==> config.mk <==
export PLATFORM = asap7
export DESIGN_NAME = pe_stg_mc
export DESIGN_NICKNAME = d
export VERILOG_FILES = /design/src/rtl/pe_pkg.sv /design/src/rtl/delay_chain.sv /design/src/rtl/pe_lane.sv /design/src/rtl/pe_stg_mc.sv
export SDC_FILE = /design/constraint.sdc
export NUM_CORES = 2
export LEC_CHECK = 0
export BUFFER_PORTS_ARGS = -buffer_cell BUFx2_ASAP7_75t_R
export CAP_MARGIN = 20
export CELL_PAD_IN_SITES_DETAIL_PLACEMENT = 2
export CELL_PAD_IN_SITES_GLOBAL_PLACEMENT = 2
export CORE_ASPECT_RATIO = 0.7
export CORE_MARGIN = 1.2
export CORE_UTILIZATION = 42
export CORNER = TC
export DETAILED_ROUTE_END_ITERATION = 16
export HOLD_SLACK_MARGIN = 10.0
export PLACE_DENSITY_LB_ADDON = 0.1
export SLEW_MARGIN = 30
export SYNTH_ARGS = -nofsm -noshare
export SYNTH_HDL_FRONTEND = slang
export SYNTH_SLANG_ARGS = --single-unit
==> constraint.sdc <==
# times in ps, capacitances in fF
create_clock -name clk -period 1020 [get_ports clk]
set_clock_uncertainty 15 [all_clocks]
set_input_delay 204 -clock clk [delete_from_list [all_inputs] [get_ports clk]]
set_output_delay 204 -clock clk [all_outputs]
set_load 0.5 [all_outputs]
==> src/rtl/pe_pkg.sv <==
// pe_pkg: shared modes, FSM states, bf16 unpack record and lane slicing helper
package pe_pkg;
  typedef enum logic [1:0] {MODE_MM = 2'b00, MODE_FPU = 2'b10} mode_e;
  typedef enum logic {S_IDLE = 1'b0, S_ACC = 1'b1} state_e;
  localparam logic [8:0] BF16_BIAS = 9'd127;
  localparam int FP_W = 20;
  typedef struct packed {
    logic [1:0] pad;
    logic [8:0] exp_unb;
    logic [8:0] man;
  } fp_unpack_t;
  function automatic int lane_lsb(input int lane, input int width);
    return lane * width;
  endfunction
endpackage

==> src/rtl/delay_chain.sv <==
// delay_chain: DEPTH-stage register pipeline with synchronous flush
module delay_chain #(
  parameter int WIDTH = 1,
  parameter int DEPTH = 1
) (
  input  logic             clk,
  input  logic             rst_n,
  input  logic             clr,
  input  logic [WIDTH-1:0] d,
  output logic [WIDTH-1:0] q
);
  logic [WIDTH-1:0] r_pipe [DEPTH];
  always_ff @(posedge clk or negedge rst_n) begin
    if (!rst_n) r_pipe <= '{default: '0};
    else if (clr) r_pipe <= '{default: '0};
    else begin
      r_pipe[0] <= d;
      for (int i = 1; i < DEPTH; i++) r_pipe[i] <= r_pipe[i-1];
    end
  end
  assign q = r_pipe[DEPTH-1];
endmodule

==> src/rtl/pe_lane.sv <==
// pe_lane: one lane - weight select, pipelined signed multiply, saturating accumulate, bf16 unpack
module pe_lane import pe_pkg::*; #(
  parameter int DATA_W  = 8,
  parameter int ACC_W   = 32,
  parameter int MUL_LAT = 2
) (
  input  logic              clk,
  input  logic              rst_n,
  input  logic              clr_in,
  input  logic              mm_in,
  input  logic              fp_in,
  input  logic              y_sel_in,
  input  logic [DATA_W-1:0] left_in,
  input  logic [15:0]       slot_in,
  input  logic              ex_v_in,
  input  logic              ex_last_in,
  output logic [ACC_W-1:0]  res_out,
  output logic              sat_out,
  output logic [FP_W-1:0]   fp_out
);
  localparam int P_W = 2 * DATA_W;
  logic [DATA_W-1:0] w_wt;
  logic [P_W-1:0]    w_prod, w_pexit;
  logic [ACC_W:0]    w_sum;
  logic              w_ovf;
  logic [ACC_W-1:0]  r_acc;
  fp_unpack_t        w_fp;
  logic [FP_W-1:0]   w_fp_bits;
  assign w_wt   = y_sel_in ? slot_in[2*DATA_W-1:DATA_W] : slot_in[DATA_W-1:0];
  assign w_prod = mm_in ? $signed({{DATA_W{left_in[DATA_W-1]}}, left_in}) *
                          $signed({{DATA_W{w_wt[DATA_W-1]}}, w_wt}) : '0;
  delay_chain #(.WIDTH(P_W), .DEPTH(MUL_LAT)) u_mul (
    .clk(clk), .rst_n(rst_n), .clr(clr_in), .d(w_prod), .q(w_pexit)
  );
  // one guard bit: overflow shows as disagreement between the top two sum bits
  assign w_sum   = {r_acc[ACC_W-1], r_acc} + {{(ACC_W + 1 - P_W){w_pexit[P_W-1]}}, w_pexit};
  assign w_ovf   = w_sum[ACC_W] ^ w_sum[ACC_W-1];
  assign res_out = w_ovf ? {w_sum[ACC_W], {(ACC_W-1){~w_sum[ACC_W]}}} : w_sum[ACC_W-1:0];
  assign sat_out = ex_v_in && w_ovf;
  always_ff @(posedge clk or negedge rst_n) begin
    if (!rst_n) r_acc <= '0;
    else if (clr_in) r_acc <= '0;
    else if (ex_v_in) r_acc <= ex_last_in ? '0 : res_out;
  end
  assign w_fp = '{
    pad:     2'b00,
    exp_unb: {1'b0, slot_in[14:7]} - BF16_BIAS,
    man:     slot_in[14:7] == 8'd0 ? 9'd0 :
             slot_in[15] ? ~{2'b01, slot_in[6:0]} + 9'd1 : {2'b01, slot_in[6:0]}
  };
  assign w_fp_bits = fp_in ? w_fp : '0;
  delay_chain #(.WIDTH(FP_W), .DEPTH(MUL_LAT + 1)) u_fp (
    .clk(clk), .rst_n(rst_n), .clr(1'b0), .d(w_fp_bits), .q(fp_out)
  );
endmodule

==> src/rtl/pe_stg_mc.sv <==
// pe_stg_mc: multi-lane int8 MM / bf16 unpack PE stage with auto tile capture and result drain chain
module pe_stg_mc import pe_pkg::*; #(
  parameter int LANES   = 4,
  parameter int DATA_W  = 8,
  parameter int ACC_W   = 32,
  parameter int MUL_LAT = 2,
  parameter int K_W     = 16
) (
  input  logic                   clk,
  input  logic                   rst_n,
  input  logic [1:0]             mode_in,
  input  logic                   valid_in,
  input  logic                   y_sel_in,
  input  logic [K_W-1:0]         k_len_in,
  input  logic                   drain_in,
  input  logic                   clr_in,
  input  logic [DATA_W-1:0]      left_in,
  output logic [DATA_W-1:0]      right_out,
  output logic                   right_valid_out,
  input  logic [LANES*ACC_W-1:0] top_in,
  output logic [LANES*ACC_W-1:0] bottom_out,
  output logic                   res_valid_out,
  output logic [LANES*FP_W-1:0]  fp_out,
  output logic                   fp_valid_out,
  output logic                   sat_out,
  output logic                   ovr_out
);
  localparam int BUS_W = LANES * ACC_W;
  state_e           r_state;
  logic [K_W-1:0]   r_cnt, r_klen, w_cnt_nx, w_k;
  logic             w_mm_v, w_fp_v, w_last, w_ex_v, w_ex_last, w_cap, w_wr, w_ovr;
  logic [1:0]       w_tag_q;
  logic [LANES-1:0] w_sat;
  logic [BUS_W-1:0] w_res, r_res, r_hold, r_bottom;
  logic [DATA_W-1:0] r_right;
  logic             r_right_v, r_hold_v, r_res_v, r_sat, r_ovr;
  assign w_mm_v   = valid_in && mode_in == MODE_MM;
  assign w_fp_v   = valid_in && mode_in == MODE_FPU;
  assign w_k      = r_state == S_IDLE ? (k_len_in == '0 ? K_W'(1) : k_len_in) : r_klen;
  assign w_cnt_nx = r_state == S_IDLE ? K_W'(1) : r_cnt + K_W'(1);
  assign w_last   = w_mm_v && w_cnt_nx == w_k;
  always_ff @(posedge clk or negedge rst_n) begin
    if (!rst_n) begin
      r_state <= S_IDLE;
      r_cnt   <= '0;
      r_klen  <= '0;
    end else if (clr_in) begin
      r_state <= S_IDLE;
      r_cnt   <= '0;
      r_klen  <= '0;
    end else if (w_mm_v) begin
      r_state <= w_last ? S_IDLE : S_ACC;
      r_cnt   <= w_cnt_nx;
      r_klen  <= w_k;
    end
  end
  delay_chain #(.WIDTH(2), .DEPTH(MUL_LAT)) u_tag (
    .clk(clk), .rst_n(rst_n), .clr(clr_in), .d({w_mm_v, w_last}), .q(w_tag_q)
  );
  assign w_ex_v    = w_tag_q[1];
  assign w_ex_last = w_tag_q[0];
  delay_chain #(.WIDTH(1), .DEPTH(MUL_LAT + 1)) u_fpv (
    .clk(clk), .rst_n(rst_n), .clr(1'b0), .d(w_fp_v), .q(fp_valid_out)
  );
  for (genvar l = 0; l < LANES; l++) begin : g_lane
    pe_lane #(.DATA_W(DATA_W), .ACC_W(ACC_W), .MUL_LAT(MUL_LAT)) u_lane (
      .clk(clk), .rst_n(rst_n), .clr_in(clr_in), .mm_in(w_mm_v), .fp_in(w_fp_v),
      .y_sel_in(y_sel_in), .left_in(left_in), .slot_in(top_in[lane_lsb(l, ACC_W) +: 16]),
      .ex_v_in(w_ex_v), .ex_last_in(w_ex_last), .res_out(w_res[lane_lsb(l, ACC_W) +: ACC_W]),
      .sat_out(w_sat[l]), .fp_out(fp_out[lane_lsb(l, FP_W) +: FP_W])
    );
  end
  // a capture colliding with drain parks in r_hold and lands on the next non-drain cycle
  assign w_cap = w_ex_v && w_ex_last && !clr_in;
  assign w_wr  = !drain_in && (w_cap || r_hold_v);
  assign w_ovr = drain_in ? w_cap && r_hold_v : w_wr && (r_res_v || (w_cap && r_hold_v));
  always_ff @(posedge clk or negedge rst_n) begin
    if (!rst_n) begin
      r_right   <= '0;
      r_right_v <= 1'b0;
      r_bottom  <= '0;
      r_res     <= '0;
      r_res_v   <= 1'b0;
      r_hold    <= '0;
      r_hold_v  <= 1'b0;
      r_sat     <= 1'b0;
      r_ovr     <= 1'b0;
    end else begin
      r_right   <= left_in;
      r_right_v <= valid_in;
      r_bottom  <= drain_in ? r_res : top_in;
      r_res     <= drain_in ? top_in : w_cap ? w_res : r_hold_v ? r_hold : r_res;
      r_res_v   <= !drain_in && (w_wr || r_res_v);
      r_hold    <= drain_in && w_cap ? w_res : r_hold;
      r_hold_v  <= drain_in && (w_cap || r_hold_v);
      r_sat     <= !clr_in && (r_sat || |w_sat);
      r_ovr     <= !clr_in && (r_ovr || w_ovr);
    end
  end
  assign right_out       = r_right;
  assign right_valid_out = r_right_v;
  assign bottom_out      = drain_in ? r_res : r_bottom;
  assign res_valid_out   = r_res_v;
  assign sat_out         = r_sat;
  assign ovr_out         = r_ovr;
endmodule
==> impl_metrics.json <==
{
  "m3_length_um": 11000,
  "via_per_inst": 7.93,
  "place.gp.congestion": 0.572,
  "holdWs_ps": 19.8,
  "cts-root-buf": "BUFx16f",
  "synth_top_cell_by_area": "DFFASRHQNx1",
  "synth_top_cells_by_count": "DFFASRHQNx1, INVx1, AND2x2",
  "required_ps": 1076,
  "grt_max_degree": 118,
  "end_kind": "register",
  "cap_violations": 0,
  "gr-total-overflow": 0,
  "yosys.area_share.xor_xnor_pct": 9.45,
  "p_per_area_nw_per_um2": 3110,
  "drt-total-wl_um": 22800,
  "wire_per_inst_um": 3.07,
  "grt_usage_pct": 11.9,
  "drt_iter0_drc": 1590,
  "hold_buffers": 0,
  "synth.area.top_cells": "DFFASRHQNx1, XNOR2x2, AND2x2",
  "cts.sinks": 909,
  "start_kind": "input pin",
  "grt_pass1_wl_um": 33500,
  "dp.cells": 7333,
  "die_w_um": 56.0,
  "avgSynthCellArea_um2": 0.141,
  "vdd_drop_max_v": 0.00185,
  "clockBufferDepth": 3,
  "netlist_instances": 5996,
  "nets": 7330,
  "drc": 0,
  "drtAntennaViolNets": 0,
  "drive_gt1_share_pct": 33.6,
  "synth-compound-area-share_pct": 17.9,
  "setup_ws_ps": 93.2,
  "clk_transition_reported_paths_ps": 18,
  "dpl.hpwl_um": 16800,
  "num_vias": 58972,
  "wl_m4_um": 1890,
  "critical_path_class": "input pin to register",
  "finalSetupViolations": 0,
  "row_count": 138,
  "synth_simple_gate_area_share_pct": 17.4,
  "ys.flop_type": "DFFASRHQNx1",
  "synth_top_area_share_pct": 40.7,
  "power_leakage_uw": 0.683,
  "synth.distinct_cells": 45,
  "yosysWarnings": 1,
  "relSlewSlack_pct": 16.4,
  "cts_setup_buffers": 0,
  "arrival_ps": 983,
  "clk_latency_ps": 102,
  "num_antenna_cells": 0,
  "period_needed_ps": 927,
  "worst_pin_slew_ps": 268,
  "numCtsBuffers": 50,
  "dp_slack_ps": 2.97,
  "period_share_pct": 90.9,
  "grt_pass1_vias": 54258,
  "synth-seq-area-share_pct": 40.7,
  "max_freq_mhz": 1080,
  "rsz0062_at_grt": "false",
  "synth_comb_area_leader": "compound AO/OA/AOI/OAI gates",
  "synthArstFlopShare_pct": 100,
  "tns_ps": 0,
  "cts_resized": 0,
  "worstPathMaxFanout": 13,
  "cts_tree": "done",
  "postSynthRegisterBits": 909,
  "finalHoldViolations": 0,
  "h-tree-depth": 2,
  "min_path_type": "register to register",
  "drv_slew": 0,
  "io_pins": 381,
  "synth_area_um2": 846,
  "die_y_um": 39.9,
  "run_status": "finished clean",
  "coreArea_um2": 2000,
  "instances_no_fill": 7435,
  "drtPass1Iterations": 4,
  "yosysMostFrequentCell": "DFFASRHQNx1",
  "area_growth_pct": 10.5,
  "start_util_pct": 42.4,
  "numPortBuffers": 372,
  "m2Wirelength_um": 9490,
  "die-area_um2": 2240,
  "synth-adder-area-share_pct": 6.16
}
==> report_power, final <==
group | internal [uW] | switching (uW) | total (uW) | leakage (uW)
logic | 580 | 583 | 1160 | 0.498
clock network | 527 | 413 | 940 | 0.0415
registers | 775 | 32.4 | 808 | 0.144
==> worst paths after layout <==
path	start	endpoint	slack [ps]	cells after the start
hold / removal	g_lane[0].u_lane.u_fp.r_pipe[20]$_DFF_PN0_	g_lane[0].u_lane.u_fp.q[0]$_DFF_PN0_	20	1
setup reg to reg	g_lane[2].u_lane.r_acc[5]$_DFFE_PN0P_	r_res[69]$_DFFE_PN0P_	156	16
hold reg to reg	g_lane[0].u_lane.u_fp.r_pipe[20]$_DFF_PN0_	g_lane[0].u_lane.u_fp.q[0]$_DFF_PN0_	20	1
max in group asynchronous	rst_n	r_res[29]$_DFFE_PN0P_	562	5
min in group asynchronous	rst_n	g_lane[2].u_lane.u_fp.q[16]$_DFF_PN0_	90	1
setup / recovery	y_sel_in	g_lane[3].u_lane.u_mul.r_pipe[30]$_DFF_PN0_	93	20
==> final cells by class <==
type | instances | area [um^2]
inverter | 800 | 35.1
multi-input combinational | 3801 | 431
tie | 917 | 40.1
timing repair buffer | 500 | 44.3
clock buffer | 65 | 23.2
sequential | 909 | 345
tap | 416 | 12.1
fill | 12539 | 1060
clock inverter | 27 | 4.91
==> critical path, stage by stage <==
cell and delay (ps):
BUFx2 31, INVx2 40, AO21x1 63, AND2x2 45, AND3x1 31, FAx1 67
XOR2x2 49, FAx1 80, FAx1 52, INVx1 16, MAJx2 29, MAJx2 32
MAJx2 30, MAJx2 32, MAJx2 31, MAJx2 32, MAJx2 30, MAJx2 29
XNOR2x2 29, AND2x2 19
==> metal layers <==
| layer | global-route usage (%) | share of wire, % | vias to the layer above |
|---|---|---|---|
| M4 | 2.69 | 8.3 | 384 |
| M7 | 0 | 0 | - |
| M1 | - | - | 20218 |
| M6 | 0 | 0 | 0 |
| M5 | 1.46 | 1.9 | 0 |
| M3 | 23.8 | 48 | 2837 |
| M2 | 30.0 | 42 | 35533 |
==> flip-flops by register name, summed over array words and instances (netlist names), 16 cells and up <==
register / cells
g_lane.u_lane.u_fp.r_pipe: 144
g_lane.u_lane.r_acc: 128
r_bottom: 128
r_hold: 128
r_res: 128
g_lane.u_lane.u_fp.q: 72
g_lane.u_lane.u_mul.q: 64
g_lane.u_lane.u_mul.r_pipe: 64
r_cnt: 16
r_klen: 16
==> cell families after synthesis <==
logic type                 Yosys count
AOI/OAI and AO/OA                 1368
xor gates and xnor gates           498
adders and majority gates          291
buffers and inverters             1284
DFF                                909
other                                2
and+or+nand+nor                   1644
==> per-stage QoR <==
| step | cell area, um^2 | power [uW] | utilization [%] |
|---|---|---|---|
| 5_1_grt | 935 | 3010 | 46.8 |
| 2_1_floorplan | 886 | 1820 | - |
| 4_1_cts | 931 | 2920 | 46.6 |
| 6_report | 935 | 2910 | 46.8 |
| 3_5_place_dp | 903 | 1990 | 45.2 |
| 3_3_place_gp | 902 | 1980 | 45.2 |
==> layout by cell type, fill, tap and decap left out, types with 19 or more instances in the layout <==
master,netlist,layout
OR2x2,93,93
AO221x1,43,43
XOR2x2,171,171
DFFASRHQNx1,909,909
BUFx24,0,51
OA21x2,345,345
OR3x1,123,123
NAND2x1,352,352
OA211x2,62,62
AND2x2,511,511
OAI22x1,28,28
AND5x1,24,24
AOI21x1,57,57
AO21x1,499,498
OR4x1,40,40
OAI21x1,43,43
BUFx3,3,89
AND3x1,122,122
OA22x2,41,41
BUFx2,480,377
AO32x1,113,113
OR5x1,30,30
NOR2x1,289,289
AO222x2,81,81
FAx1,191,191
BUFx6f,1,19
INVx1,799,796
XNOR2x2,324,324
TIEHIx1,1,909
AND4x1,48,48
MAJx2,100,100
Note: power is estimated with default switching activity, not from simulation.
